$ cat src/rtl/mem_burst_master_pkg.sv
// Shared widths for the layer controller memory port and the burst master.
package mem_burst_master_pkg;
    localparam int LC_MEM_ADDR_WIDTH = 30;
    localparam int LC_MEM_DATA_WIDTH = 32;
    localparam int TMO_W             = 8;
endpackage

$ cat src/rtl/mem_burst_master.sv
// Burst initiator: one 4-phase MEM_REQ/MEM_ACK_IN transaction per word,
// write data in and read data out over ready/valid, per-word ack timeout.
module mem_burst_master
    import mem_burst_master_pkg::*;
#(
    parameter int ADDR_WIDTH = LC_MEM_ADDR_WIDTH,
    parameter int DATA_WIDTH = LC_MEM_DATA_WIDTH,
    parameter int LEN_WIDTH  = 20,
    parameter int TIMEOUT    = 255
) (
    input  logic                  CLK,
    input  logic                  RESETn,
    input  logic                  CMD_REQ,
    input  logic                  CMD_WRITE,
    input  logic [ADDR_WIDTH-1:0] CMD_ADDR,
    input  logic [LEN_WIDTH-1:0]  CMD_LEN,
    output logic                  CMD_ACK,
    output logic                  CMD_ERR,
    input  logic [DATA_WIDTH-1:0] WR_DATA,
    input  logic                  WR_VALID,
    output logic                  WR_READY,
    output logic [DATA_WIDTH-1:0] RD_DATA,
    output logic                  RD_VALID,
    input  logic                  RD_READY,
    output logic [ADDR_WIDTH-1:0] MEM_ADDR,
    output logic [DATA_WIDTH-1:0] MEM_DATA_OUT,
    output logic                  MEM_REQ,
    output logic                  MEM_WRITE,
    input  logic [DATA_WIDTH-1:0] MEM_DATA_IN,
    input  logic                  MEM_ACK_IN,
    output logic                  BUSY
);
    typedef enum logic [2:0] {
        S_IDLE, S_FETCH, S_ISSUE, S_REQ, S_RELEASE, S_DELIVER, S_NEXT, S_DONE
    } state_t;

    localparam logic [TMO_W-1:0] TMO_LAST = TMO_W'(TIMEOUT - 1);

    state_t                state_q, state_d;
    logic [ADDR_WIDTH-1:0] addr_q, addr_d;
    logic [LEN_WIDTH-1:0]  len_q, len_d;
    logic                  write_q, write_d;
    logic [TMO_W-1:0]      tmo_q, tmo_d;
    logic                  ack_q, ack_d;
    logic                  err_q, err_d;
    logic                  wr_ready_q, wr_ready_d;
    logic [DATA_WIDTH-1:0] rd_data_q, rd_data_d;
    logic                  rd_valid_q, rd_valid_d;
    logic [ADDR_WIDTH-1:0] mem_addr_q, mem_addr_d;
    logic [DATA_WIDTH-1:0] mem_dout_q, mem_dout_d;
    logic                  mem_req_q, mem_req_d;
    logic                  mem_write_q, mem_write_d;
    logic                  busy_q, busy_d;

    always_ff @(posedge CLK or negedge RESETn) begin
        if (!RESETn) begin
            state_q     <= S_IDLE;
            addr_q      <= '0;
            len_q       <= '0;
            write_q     <= 1'b0;
            tmo_q       <= '0;
            ack_q       <= 1'b0;
            err_q       <= 1'b0;
            wr_ready_q  <= 1'b0;
            rd_data_q   <= '0;
            rd_valid_q  <= 1'b0;
            mem_addr_q  <= '0;
            mem_dout_q  <= '0;
            mem_req_q   <= 1'b0;
            mem_write_q <= 1'b0;
            busy_q      <= 1'b0;
        end else begin
            state_q     <= state_d;
            addr_q      <= addr_d;
            len_q       <= len_d;
            write_q     <= write_d;
            tmo_q       <= tmo_d;
            ack_q       <= ack_d;
            err_q       <= err_d;
            wr_ready_q  <= wr_ready_d;
            rd_data_q   <= rd_data_d;
            rd_valid_q  <= rd_valid_d;
            mem_addr_q  <= mem_addr_d;
            mem_dout_q  <= mem_dout_d;
            mem_req_q   <= mem_req_d;
            mem_write_q <= mem_write_d;
            busy_q      <= busy_d;
        end
    end

    // err_q doubles as the abort flag: it is only set by a timeout and
    // only cleared when the next command is latched.
    always_comb begin
        state_d     = state_q;
        addr_d      = addr_q;
        len_d       = len_q;
        write_d     = write_q;
        tmo_d       = tmo_q;
        ack_d       = ack_q;
        err_d       = err_q;
        wr_ready_d  = wr_ready_q;
        rd_data_d   = rd_data_q;
        rd_valid_d  = rd_valid_q;
        mem_addr_d  = mem_addr_q;
        mem_dout_d  = mem_dout_q;
        mem_req_d   = mem_req_q;
        mem_write_d = mem_write_q;
        case (state_q)
            S_IDLE: if (CMD_REQ && !ack_q) begin
                addr_d  = CMD_ADDR;
                len_d   = CMD_LEN;
                write_d = CMD_WRITE;
                err_d   = 1'b0;
                if (CMD_WRITE) begin
                    wr_ready_d = 1'b1;
                    state_d    = S_FETCH;
                end else begin
                    state_d = S_ISSUE;
                end
            end
            S_FETCH: if (WR_VALID && wr_ready_q) begin
                mem_dout_d = WR_DATA;
                wr_ready_d = 1'b0;
                state_d    = S_ISSUE;
            end
            S_ISSUE: begin
                mem_addr_d  = addr_q;
                mem_write_d = write_q;
                mem_req_d   = 1'b1;
                tmo_d       = '0;
                state_d     = S_REQ;
            end
            S_REQ: begin
                if (MEM_ACK_IN) begin
                    mem_req_d = 1'b0;
                    if (!write_q) rd_data_d = MEM_DATA_IN;
                    state_d = S_RELEASE;
                end else if (tmo_q == TMO_LAST) begin
                    mem_req_d = 1'b0;
                    err_d     = 1'b1;
                    state_d   = S_RELEASE;
                end else begin
                    tmo_d = tmo_q + TMO_W'(1);
                end
            end
            S_RELEASE: if (!MEM_ACK_IN) begin
                if (err_q) begin
                    ack_d   = 1'b1;
                    state_d = S_DONE;
                end else if (!write_q) begin
                    rd_valid_d = 1'b1;
                    state_d    = S_DELIVER;
                end else begin
                    state_d = S_NEXT;
                end
            end
            S_DELIVER: if (RD_READY) begin
                rd_valid_d = 1'b0;
                state_d    = S_NEXT;
            end
            S_NEXT: begin
                if (len_q == '0) begin
                    ack_d   = 1'b1;
                    state_d = S_DONE;
                end else begin
                    addr_d = addr_q + ADDR_WIDTH'(1);
                    len_d  = len_q - LEN_WIDTH'(1);
                    if (write_q) begin
                        wr_ready_d = 1'b1;
                        state_d    = S_FETCH;
                    end else begin
                        state_d = S_ISSUE;
                    end
                end
            end
            S_DONE: if (!CMD_REQ) begin
                ack_d   = 1'b0;
                state_d = S_IDLE;
            end
            default: state_d = S_IDLE;
        endcase
        busy_d = (state_d != S_IDLE);
    end

    assign CMD_ACK      = ack_q;
    assign CMD_ERR      = err_q;
    assign WR_READY     = wr_ready_q;
    assign RD_DATA      = rd_data_q;
    assign RD_VALID     = rd_valid_q;
    assign MEM_ADDR     = mem_addr_q;
    assign MEM_DATA_OUT = mem_dout_q;
    assign MEM_REQ      = mem_req_q;
    assign MEM_WRITE    = mem_write_q;
    assign BUSY         = busy_q;
endmodule
$ cat config.mk
export PLATFORM = asap7
export DESIGN_NAME = mem_burst_master
export DESIGN_NICKNAME = d
export VERILOG_FILES = /design/src/rtl/mem_burst_master_pkg.sv /design/src/rtl/mem_burst_master.sv
export SDC_FILE = /design/constraint.sdc
export NUM_CORES = 1
export LEC_CHECK = 0
export ABC_AREA = 1
export BUFFER_PORTS_ARGS = -buffer_cell BUFx2_ASAP7_75t_R
export CAP_MARGIN = 20
export CORE_MARGIN = 1.5
export CORE_UTILIZATION = 60
export CORNER = WC
export DETAILED_ROUTE_END_ITERATION = 6
export PLACE_DENSITY_LB_ADDON = 0.1
export SYNTH_ARGS = -nofsm -noshare
export SYNTH_HDL_FRONTEND = slang
export SYNTH_SLANG_ARGS = --single-unit
$ cat constraint.sdc
# times in ps, capacitances in fF
create_clock -name CLK -period 1030 [get_ports CLK]
set_clock_uncertainty 15 [all_clocks]
set_input_delay 154.5 -clock CLK [delete_from_list [all_inputs] [get_ports CLK]]
set_output_delay 154.5 -clock CLK [all_outputs]
set_load 2 [all_outputs]
# ---- Word-level counts from Yosys, hierarchy flattened
# Cells that the tools add are included.
dict set report op_classes {
  add_sub_neg 3
  n_mul 0
  n_div 0
  n_lt_le_gt_ge 0
  eq_ne 24
  shift 0
  n_mux 45
  bitwise 1
  n_reduce_logical 22
}
# op count
set op_table {}
lappend op_table {{$mux W30} 2}
lappend op_table {{$pmux W30 S2} 1}
lappend op_table {{$mux W20} 2}
lappend op_table {{$pmux W20 S2} 1}
lappend op_table {{$add A30 B1 Y30 const B} 1}
lappend op_table {{$ne A2 B2 Y1 const B} 15}
lappend op_table {{$mux W3} 8}
lappend op_table {{$pmux W3 S8} 1}
lappend op_table {{$logic_not A20 Y1} 1}
lappend op_table {{$sub A20 B1 Y20 const B} 1}
lappend op_table {{$mux W1} 18}
lappend op_table {{$mux W8} 2}
lappend op_table {{$pmux W8 S2} 1}
lappend op_table {{$eq A3 B3 Y1 const B} 4}
lappend op_table {{$reduce_and A5 Y1} 2}
lappend op_table {{$reduce_and A3 Y1} 3}
lappend op_table {{$reduce_bool A3 Y1} 3}
lappend op_table {{$add A8 B1 Y8 const B} 1}
lappend op_table {{$eq A8 B8 Y1 const B} 1}
lappend op_table {{$mux W2} 4}
lappend op_table {{$reduce_bool A2 Y1} 4}
lappend op_table {{$eq A3 B2 Y1 const B} 2}
lappend op_table {{$pmux W1 S2} 3}
lappend op_table {{$pmux W1 S3} 2}
lappend op_table {{9 further kinds} 12}
dict set report totals {
  ff_bits 163
  latchBits 0
  ram_bits 0
  mem_bits_ro 0
  in_bits 121
  output_inout_bits 101
  elab_cells 110
  n_memories 0
}

# ---- Logic depth before layout (Yosys ltp)
# Gate-level depths: netlist (run 1).
dict set report depth {
  depth_word 5
  depth_mapped 11
  mapped_depth_nobuf 10
}

# ---- Worst setup path before layout (run 1)
# Ideal clock, no wire load.
dict set report synth_path {
  path_kind {register to register}
  startpoint {register len_q[0]}
  endpoint {register len_q[17]}
  setup_time_ps 36.9
  arrival_time_ps 466.1
  required_ps 978.1
  slack_ps 512.0
  path_stages_with_launch 11
  path_buffers 3
  synth_period_minus_slack_ps 518.0
  path_cell_list {DFFASRHQNx1 > AND4x1 > BUFx4f > NAND2x2 > NOR3x2 > AOI21x1 > NAND2x2 > BUFx6f > BUFx6f > AND2x2 > AOI21x1}
}
dict set report synth_between {
  elab_chain_len 3
  word_cells_on_any_way 6
  classes_between {add/sub: 1; eq/ne: 1; mux: 2; reduce/logical: 2}
}
# element line_no
set synth_rtl {}
lappend synth_rtl {{start, declared} mem_burst_master.sv:41} ;# logic [LEN_WIDTH-1:0] len_q, len_d;
lappend synth_rtl {{start signal, assigned} mem_burst_master.sv:75} ;# len_q <= len_d;
lappend synth_rtl {{$sub A20 B1 Y20 / $logic_not A20 Y1 (equally long branches)} {mem_burst_master.sv:167, mem_burst_master.sv:162}}
lappend synth_rtl {{$mux W20 / $ne A2 B2 Y1 (equally long branches)} n/a}
lappend synth_rtl {{$pmux W20 S2 / $reduce_and A3 Y1 (equally long branches)} n/a}
# Several ways; a longest one is shown, not always the timed one. The select of a mux whose other input is x is not followed.
# A chain may end at the register's enable or synchronous reset.

# ---- Final worst setup path (run 1)
dict set report layout_path {
  startpoint {register state_q[2]}
  endpoint {register len_q[6]}
}
dict set report layout_between {
  elab_chain_len 3
  word_cells_on_any_way 7
  classes_between {eq/ne: 3; mux: 1; reduce/logical: 3}
}
# element line_no
set layout_rtl {}
lappend layout_rtl {{start, declared} mem_burst_master.sv:39} ;# state_t state_q, state_d;
lappend layout_rtl {{start signal, assigned} mem_burst_master.sv:73} ;# state_q <= state_d;
lappend layout_rtl {{$eq A3 B3 Y1 / $logic_not A3 Y1 (equally long branches)} mem_burst_master.sv:108} ;# case (state_q)
lappend layout_rtl {{$ne A2 B2 Y1 (no source line) / $reduce_bool A2 Y1 (equally long branches)} n/a}
lappend layout_rtl {{$reduce_and A3 Y1 (no source line)} n/a}
# Several ways; a longest one is shown, not always the timed one.

==> impl_metrics.csv, run 1 <==
group,metric,value,unit
outcome,outcome,"finished, final reports clean",
worst_setup_path,startpoint_type,"register",
sta,fin_setup_tns,0,ps
clocking,cts_tree,"built",
sta,relSlewSlack,19.7,%
clocking,cts_root_buf,"BUFx4",
finish,fin_area,161,um2
clocking,clock-sinks,163,
clocking,clk_latency,126,ps
synth,ys_ff_latch,163,
worst_setup_path,worstPathBufferInverterCount,2,
routing,post_drt_wl_per_cell,1.86,um
routing,first_iter_violations,248,
run,maxCapViolCount,0,
power_and_ir_drop,vdd_drop_max,1.79,mV
floorplanning,chipHeight,17.8,um
clocking,cts_buffer_depth,2,
worst_setup_path,worstSetupEndpointType,"register",
routing,post-route-drc-count,0,
clocking,cts_resized,0,
worst_setup_path,crit_path_max_fanout,41,
synth,synthFlopType,"DFFASRHQNx1",
routing,dr.pass1.iters,4,
worst_setup_path,crit_family,"simple AND/OR/NAND/NOR gates",
placed_design,dpl.hpwl,2060,um
finish,fill_cells,1227,
floorplanning,die_area,318,um2
finish,n_antenna_cell,0,
sta,rsz0062_at_grt,"no",
sta,setup_violations,0,
finish,final_layout_size_suffix_gt1_share,25.1,%
floorplanning,core,216,um2
worst_setup_path,criticalPathCategory,"register to register",
synth,yosysWarnings,1,
grt,grt_overflow,0,
routing,wl,2730,um
routing,vias,9497,
sta,fin_crit_sh,78.4,%
synth,synth-async-reset-ratio,100,%
grt,grt_use_total,10.3,%
worst_setup_path,required,1109,ps
synth,yosysTopAreaCell,"DFFASRHQNx1",
clocking,cts_max_level,4,
worst_setup_path,path_cells,"NOR2x1 -> AND2x2 -> AOI21x1 -> NAND2x2 -> INVx3 -> BUFx2 -> NOR2x1 -> AO21x1",
floorplanning,start_util,61.2,%
synth,synth_area_per_cell,0.134,um2
placed_design,place_congestion,0.542,
sta,min_period,807,ps
synth,synth_top_area_share,46.8,%
clocking,cts_setup_buffers,0,
floorplanning,fp.dieW,17.8,um
clocking,clk_pin_slew,26,ps
sta,drv_slew,0,
hold_path,min-delay-path-class,"input pin to async pin",
worst_setup_path,arrival,886,ps
grt,grt_pass1_wl,4350,um
worst_setup_path,crit_slowest_cell,"DFFASRHQNx1",
clocking,cts_buffers,17,
clocking,ctsHoldBuffers,0,
grt,first_global_vias,8666,
floorplanning,pin_count,222,
sta,fmax,1240,MHz
synth,yosysUniqueCellTypes,34,
worst_setup_path,cpMostUsedCell,"NOR2x1",
synth,syn-instance-count,982,
sta,finalHoldViolCount,0,
finish,nets,1465,
routing,avgViaCountPerCell,6.48,
grt,grt_max_degree,88,
floorplanning,fp-row-count,54,
synth,ys_top_cells_by_area,"DFFASRHQNx1, AO21x1, NOR2x1",
power_and_ir_drop,p_per_area,5340,nW/um2
sta,tightest_slew,257,ps
placed_design,port_buffers,221,
worst_setup_path,slowest_delay,126,ps
placed_design,placed_area,155,um2
power_and_ir_drop,p_leak,1.42,uW
routing,ant_nets,0,
synth,syn_area,132,um2
synth,seq_area_frac_synth,46.8,%
finish,area_delta_synth_final,22.1,%
[per-layer routing]
layer  GRT usage [%]  wire [um]  vias up
M7                 0          0        -
M6                 0          0        0
M5              3.28        126        2
M4              3.12        308      133
M3              19.4       1270      636
M2              24.9       1020     5049
M1                 -          -     3677
[worst paths after layout]
check | slack (ps) | end | cells after the start | start
worst max-delay path | 223 | len_q[6]$_DFFE_PN0P_ | 8 | state_q[2]$_DFF_PN0_
worst min-delay path | 25 | MEM_ADDR[22]$_DFFE_PN0P_ | 1 | RESETn
worst max register to register | 223 | len_q[6]$_DFFE_PN0P_ | 8 | state_q[2]$_DFF_PN0_
worst min register to register | 70 | WR_READY$_DFFE_PN0P_ | 1 | WR_READY$_DFFE_PN0P_
max in group asynchronous | 761 | MEM_DATA_OUT[0]$_DFFE_PN0P_ | 2 | RESETn
min in group CLK | 42 | RD_DATA[0]$_DFFE_PN0P_ | 2 | MEM_DATA_IN[0]
[worst reg2reg max path: cells and delay by family (launching register included)]
| kind | cells | stage delay (ps) |
|---|---|---|
| buffers and inverters | 2 | 219 |
| and+or+nand+nor | 4 | 295 |
| AOI/OAI and AO/OA | 2 | 124 |
| DFF | 1 | 126 |
[cell families after synthesis]
| logic type | synth area share, % |
|---|---|
| XOR/XNOR | 1.21 |
| buffers and inverters | 8.68 |
| flip-flops | 46.8 |
| other | 0.0331 |
| AND/OR/NAND/NOR | 22.9 |
| AO/OA/AOI/OAI | 20.4 |
[registers in the layout (all words and copies together), names as in the netlist, 3 cells and up]
signal	cells
state_q	3
len_q	20
MEM_ADDR	30
tmo_q	8
MEM_DATA_OUT	32
RD_DATA	32
addr_q	30
[area by class of cell]
cell class | count | area (um2) | area share, %
repair buffers | 229 | 17.0 | 10.5
well taps | 108 | 3.15 | 1.95
clock inverters | 14 | 2.51 | 1.56
flip-flops and latches | 163 | 61.8 | 38.3
clock buffers | 18 | 3.44 | 2.13
multi-input cells | 601 | 58.8 | 36.5
tie cells | 163 | 7.13 | 4.42
inverters | 169 | 7.45 | 4.62
[cell usage after synthesis (2+ instances only)]
| library cell | n |
|---|---|
| NOR2x2 | 2 |
| AO22x1 | 2 |
| BUFx6f | 5 |
| NAND2x2 | 5 |
| BUFx4f | 2 |
| AND4x1 | 12 |
| AOI21x1 | 30 |
| NOR3x1 | 6 |
| AND2x2 | 36 |
| BUFx2 | 35 |
| NAND3x1 | 7 |
| AOI22x1 | 8 |
| INVx1 | 168 |
| OR4x1 | 3 |
| OA21x2 | 17 |
| NOR2x1 | 147 |
| OR2x2 | 2 |
| DFFASRHQNx1 | 163 |
| OA22x2 | 3 |
| AO32x1 | 4 |
| OR3x1 | 6 |
| OAI21x1 | 45 |
| NAND2x1 | 61 |
| XOR2x2 | 10 |
| AND3x1 | 32 |
| AO21x1 | 158 |
| BUFx3 | 6 |
[stage by stage]
step | total power [uW] | utilization (%) | std cells | hold WS (ps) | setup WS, ps
final | 861 | 74.7 | 1465 | 25.3 | 223
after floorplan | 658 | - | 1144 | 64.6 | 512
after CTS | 864 | 74.7 | 1465 | 29.6 | 229
after global placement | 734 | 72.0 | 1433 | 69.6 | 252
after global routing | 896 | 74.7 | 1465 | 21.3 | 190
after detailed placement | 740 | 72.0 | 1433 | 68.5 | 237
[cells in the final DEF, fill, tap and decap left out, types with 5 or more instances in the layout]
cell and n:
AND4x1 12, INVx1 167, AND2x2 36, XOR2x2 10, OA21x2 17, NOR2x1 147
OAI21x1 45, NAND2x2 5, OR3x1 6, BUFx2 225, AO21x1 158, AOI22x1 8
NAND3x1 7, AOI21x1 30, NAND2x1 61, DFFASRHQNx1 163, AND3x1 32, NOR3x1 6
INVx3 5, BUFx10 16, TIEHIx1 163
[power breakdown]
group | internal (uW) | total, uW | switching (uW) | leakage, uW
clock network | 61.3 | 124 | 62.3 | 0.0950
registers | 249 | 308 | 58.7 | 0.383
logic | 192 | 429 | 236 | 0.944
total | 503 | 861 | 357 | 1.42
(Power assumes the default switching activity.)
==> inputs of run 2 (changes only) <==
Settings changed: CORE_UTILIZATION 60 to 51.
Clock period 1030 ps to 685 ps, I/O delays scaled along.
==> run 2 against run 1 <==
Register-to-register slack lost 140 ps. Power rose by 52%. Final area is 3.8% higher. Flip-flop and latch count did not move. Via count increased by 5.4%. Maximum frequency increased by 33%. Core utilization decreased by 9.2 points. Sequential power increased by 50%. Largest cell class unchanged.
==> impl_metrics.csv, run 2 (synthesis gave the netlist of run 1 again) <==
group,metric,value,unit
finish,final_layout_size_suffix_gt1_share,29.5,%
finish,final_cells,1561,
finish,area_delta_synth_final,26.7,%
finish,layout_common_cells,"BUFx2, INVx1, DFFASRHQNx1, TIEHIx1, AO21x1",
floorplanning,fp.dieW,19.1,um
clocking,ctsHoldBuffers,77,
worst_setup_path,crit_slowest_cell,"DFFASRHQNx1",
routing,avgViaCountPerCell,6.41,
finish,fill_cells,1470,
sta,min_period,607,ps
worst_setup_path,required,758,ps
worst_setup_path,worstPathBufferInverterCount,2,
run,maxCapViolCount,0,
floorplanning,die_area,364,um2
sta,finalHoldViolCount,0,
routing,m2Wirelength,1160,um
finish,fin_area,167,um2
clocking,cts_root_buf,"BUFx4",
placed_design,place_congestion,0.539,
grt,grt_overflow,0,
sta,setup_violations,0,
clocking,cts_buffer_depth,2,
power_and_ir_drop,p_leak,1.52,uW
sta,fmax,1650,MHz
routing,post_drt_wl_per_cell,1.86,um
clocking,cts_max_level,4,
worst_setup_path,arrival,680,ps
grt,grt_use_total,9.60,%
clocking,cts_resized,0,
placed_design,port_buffers,221,
clocking,cts_tree,"built",
power_and_ir_drop,total_power,1310,uW
worst_setup_path,r2r.worst_path.cells,9,
routing,post-route-drc-count,0,
placed_design,dpl.hpwl,2120,um
worst_setup_path,criticalPathCategory,"register to register",
grt,first_global_vias,9235,
placed_design,placed_cells,1451,
worst_setup_path,startpoint_type,"register",
sta,drv_slew,0,
grt,grt_pass1_wl,4650,um
worst_setup_path,slowest_delay,123,ps
routing,wl_m3,1330,um
power_and_ir_drop,p_per_area,7800,nW/um2
routing,wl,2900,um
worst_setup_path,crit_family,"simple AND/OR/NAND/NOR gates",
floorplanning,core,255,um2
hold_path,hold_depth,4,
sta,rsz0062_at_grt,"no",
clocking,clock-sinks,163,
floorplanning,chipHeight,19.1,um
outcome,outcome,"finished, final reports clean",
finish,n_antenna_cell,0,
worst_setup_path,worstSetupEndpointType,"register",
sta,fin_setup_tns,0,ps
finish,nets,1551,
routing,vias,10000,
sta,tightest_slew,230,ps
placed_design,placed_area,156,um2
clocking,cts_setup_buffers,0,
clocking,clk_pin_slew,27,ps
routing,dr.pass1.iters,3,
worst_setup_path,crit_path_max_fanout,23,
worst_setup_path,ff2ff_setup_slack,78,ps
power_and_ir_drop,vdd_drop_max,3.54,mV
routing,first_iter_violations,237,
worst_setup_path,r2r-start,"len_q[0]$_DFFE_PN0P_",
clocking,cts_buffers,17,
grt,grt_max_degree,84,
worst_setup_path,reg2reg_to,"addr_q[28]$_DFFE_PN0P_",
floorplanning,start_util,51.7,%
worst_setup_path,path_cells,"AND4x1 -> NAND2x2 -> NOR3x2 -> AOI21x1 -> NAND2x2 -> INVx3 -> BUFx5 -> OAI21x1 -> OAI21x1",
hold_path,min-delay-path-class,"input pin to register",
hold_path,min_to,"len_q[16]$_DFFE_PN0P_",
clocking,clk_latency,125,ps
sta,relSlewSlack,28.0,%
floorplanning,fp-row-count,59,
routing,routed-wl-m4,302,um
routing,ant_nets,0,
hold_path,hold_start,"CMD_LEN[16]",
floorplanning,pin_count,222,
finish,final_common_cell,"BUFx2",
sta,fin_crit_sh,88.6,%
## run 2: changes by cell type in the layout (fill, tap and decap cells not counted), sizes merged
cell,change
BUF,+87
CKINVDC,-3
INV,+2
## run 2: routing by layer
layer | track usage, % | vias to the layer above | share of wire, %
M6 | 0 | 0 | 0
M5 | 2.44 | 0 | 3.8
M2 | 24.0 | 5417 | 40
M3 | 18.0 | 623 | 46
M1 | - | 3849 | -
M4 | 2.82 | 121 | 10
M7 | 0 | - | 0
## run 2: worst max-delay path by stage
stage / start / end / slack [ps] / cells past startpoint
floorplan: len_q[0]$_DFFE_PN0P_ / len_q[17]$_DFFE_PN0P_ / 167 / 10
global placement: len_q[0]$_DFFE_PN0P_ / addr_q[27]$_DFFE_PN0P_ / 97 / 9
detailed placement: len_q[0]$_DFFE_PN0P_ / addr_q[23]$_DFFE_PN0P_ / 87 / 9
CTS: len_q[0]$_DFFE_PN0P_ / addr_q[28]$_DFFE_PN0P_ / 80 / 9
global route: len_q[0]$_DFFE_PN0P_ / addr_q[23]$_DFFE_PN0P_ / 50 / 9
finish: len_q[0]$_DFFE_PN0P_ / addr_q[28]$_DFFE_PN0P_ / 78 / 9
## run 2: power by group
part	switching (uW)	total, uW	internal, uW
sequential	85.6	461	375
combinational	362	660	297
clock	89.9	184	93.9
## run 2: layout make-up
class / count / area [um2] / share of cell area [%]
timing repair buffer: 315 / 23.5 / 14.0
clock buffer: 19 / 3.62 / 2.16
clock inverter: 13 / 1.65 / 0.984
inverter: 169 / 7.45 / 4.45
sequential: 163 / 61.8 / 36.9
tie: 163 / 7.13 / 4.26
tap: 118 / 3.44 / 2.06
multi-input combinational: 601 / 58.8 / 35.1
## run 2: per-stage QoR
| stage | setup WS [ps] | utilization [%] | hold WS, ps |
|---|---|---|---|
| after floorplan | 167 | - | 59.5 |
| after global placement | 97.0 | 61.2 | 69.0 |
| after detailed placement | 87.2 | 61.2 | 68.2 |
| after CTS | 80.3 | 65.5 | 5.74 |
| after global routing | 50.0 | 65.5 | 9.05 |
| final | 78.3 | 65.5 | 12.0 |
## run 2: worst reg2reg max path, stage delays in order (launching register included)
cell,delay [ps]
DFFASRHQNx1,123
AND4x1,76
NAND2x2,54
NOR3x2,36
AOI21x1,36
NAND2x2,24
INVx3,64
BUFx5,84
OAI21x1,33
OAI21x1,26
==> inputs of run 3 (changes only) <==
==> constraint.sdc (replaced) <==
# times in ps, capacitances in fF
create_clock -name CLK -period 685 [get_ports CLK]
set_clock_uncertainty 15 [all_clocks]
set_input_delay 68.5 -clock CLK [delete_from_list [all_inputs] [get_ports CLK]]
set_output_delay 68.5 -clock CLK [all_outputs]
set_load 2 [all_outputs]
==> run 3 against run 2 <==
Sequential share of layout area decreased by 1.7 points. Critical path depth unchanged. Power increased by 1.2%. Clock power increased by 3%. Critical path type unchanged. Critical endpoint unchanged. Largest cell class unchanged. Largest power group unchanged.
==> impl_metrics.csv, run 3 (synthesis gave the netlist of run 1 again) <==
group,metric,value,unit
outcome,outcome,"finished, final reports clean",
routing,wl,3000,um
power_and_ir_drop,p_leak,1.63,uW
power_and_ir_drop,vdd_drop_max,3.84,mV
floorplanning,start_util,51.7,%
grt,grt_overflow,0,
finish,multi_input_area,58.8,um2
worst_setup_path,ff2ff_setup_slack,83,ps
floorplanning,pin_count,222,
sta,fin_ws,83.0,ps
power_and_ir_drop,total_power,1320,uW
routing,vias,10400,
sta,rsz0062_at_grt,"no",
routing,post-route-drc-count,0,
worst_setup_path,crit_path_max_fanout,23,
grt,grt_max_degree,71,
worst_setup_path,r2r.worst_path.cells,9,
placed_design,port_buffers,221,
routing,ant_nets,0,
grt,grt_use_total,9.88,%
power_and_ir_drop,swShare,41.0,%
hold_path,min-delay-path-class,"input pin to register",
floorplanning,fp-row-count,59,
placed_design,placed_area,156,um2
routing,first_iter_violations,256,
floorplanning,fp.dieW,19.1,um
worst_setup_path,cp-startpoint,"len_q[0]$_DFFE_PN0P_",
clocking,clk_latency,126,ps
sta,tightest_slew,239,ps
sta,holdWs,4.59,ps
finish,final_common_cell,"BUFx2",
placed_design,dpl.hpwl,2120,um
power_and_ir_drop,power.switching,542,uW
routing,dr.pass1.iters,4,
finish,final_layout_size_suffix_gt1_share,34.5,%
finish,regArea,61.8,um2
sta,fin_setup_tns,0,ps
worst_setup_path,criticalPathCategory,"register to register",
clocking,cts_buffer_depth,2,
power_and_ir_drop,power_frac_seq,35.0,%
finish,fin_area,176,um2
sta,setup_violations,0,
finish,n_antenna_cell,0,
worst_setup_path,reg2reg_to,"addr_q[28]$_DFFE_PN0P_",
placed_design,place_ws,90.7,ps
run,maxCapViolCount,0,
floorplanning,core,255,um2
clocking,clock-sinks,163,
sta,finalHoldViolCount,0,
floorplanning,die_area,364,um2
worst_setup_path,cp-endpoint,"addr_q[28]$_DFFE_PN0P_",
sta,relSlewSlack,25.4,%
worst_setup_path,startpoint_type,"register",
worst_setup_path,required,760,ps
power_and_ir_drop,p_int,777,uW
sta,drv_slew,0,
worst_setup_path,worstSetupEndpointType,"register",
floorplanning,chipHeight,19.1,um
routing,avgViaCountPerCell,6.25,
clocking,cts_tree,"built",
sta,fin_crit_sh,87.9,%
worst_setup_path,r2r-start,"len_q[0]$_DFFE_PN0P_",
routing,post_drt_wl_per_cell,1.80,um
clocking,cts_max_level,4,
clocking,cts_buffers,17,
power_and_ir_drop,pwr-share-comb,50.7,%
finish,fill_cells,1448,
placed_design,place_congestion,0.545,
clocking,clk_pin_slew,26,ps
power_and_ir_drop,clkPwrFrac,14.4,%
clocking,cts_setup_buffers,0,
grt,first_global_vias,9769,
finish,area_delta_synth_final,33.0,%
finish,layout_common_cells,"BUFx2, INVx1, DFFASRHQNx1, TIEHIx1, AO21x1",
clocking,cts_root_buf,"BUFx4",
worst_setup_path,arrival,677,ps
finish,nets,1662,
grt,grt_pass1_wl,4810,um
sta,min_period,602,ps
sta,fmax,1660,MHz
power_and_ir_drop,p_per_area,7520,nW/um2
==> run 3: cell count changes in the layout (fill, tap and decap cells not counted) <==
cell,delta
CKINVDCx6p67,+1
INVx5,-1
BUFx10,+2
CKINVDCx5p33,-1
INVx3,-2
INVx4,+2
BUFx2,+109
==> run 3: final cells by class <==
cell class | count | share of cell area [%]
inverters | 169 | 4.24
clock inverters | 12 | 0.913
tie cells | 163 | 4.06
flip-flops and latches | 163 | 35.2
repair buffers | 426 | 18.0
clock buffers | 19 | 2.15
multi-input cells | 601 | 33.5
well taps | 118 | 1.96
==> run 3: how the worst min path moves through the flow <==
| stage | cells past startpoint | from | endpoint | slack [ps] |
|---|---|---|---|---|
| after CTS | 5 | CMD_LEN[9] | len_q[9]$_DFFE_PN0P_ | 3 |
| after floorplan | 0 | RESETn | BUSY$_DFF_PN0_ | 25 |
| final | 5 | WR_VALID | WR_READY$_DFFE_PN0P_ | 5 |
| after detailed placement | 1 | len_q[7]$_DFFE_PN0P_ | len_q[7]$_DFFE_PN0P_ | 68 |
| after global routing | 5 | CMD_LEN[9] | len_q[9]$_DFFE_PN0P_ | 0.9 |
| after global placement | 1 | len_q[7]$_DFFE_PN0P_ | len_q[7]$_DFFE_PN0P_ | 69 |
==> run 3: per-layer routing <==
layer	wire [um]	track usage (%)	up-vias
M1	-	-	4070
M2	1210	24.7	5583
M3	1390	18.9	669
M4	289	2.53	120
M5	111	2.46	0
M6	0	0	0
M7	0	0	-
==> run 3: worst max-delay path: stages, from the launching register on <==
cell	delay [ps]
DFFASRHQNx1	123
AND4x1	75
NAND2x2	52
NOR3x2	35
AOI21x1	34
NAND2x2	24
INVx3	63
BUFx5	82
OAI21x1	28
OAI21x1	25
==> run 3: what timing repair did <==
action / 4_1_cts / 5_1_grt
hold buffers: 189 / 0
endpoints found under the setup margin: 0 / 0
hold endpoints to repair: 181 / 0
==> run 3: power groups by stage <==
stage / Sequential, uW / Clock (uW) / Combinational [uW]
CTS: 462 / 192 / 670
floorplan: 453 / 0 / 536
detailed placement: 466 / 0 / 653
global route: 469 / 199 / 707
global placement: 464 / 0 / 647
finish: 462 / 190 / 669
==> run 3: stage by stage <==
| stage | instances | util (%) |
|---|---|---|
| detailed placement | 1451 | 61.2 |
| CTS | 1671 | 68.8 |
| floorplan | 1144 | - |
| finish | 1671 | 68.8 |
| global route | 1671 | 68.8 |
| global placement | 1451 | 61.2 |
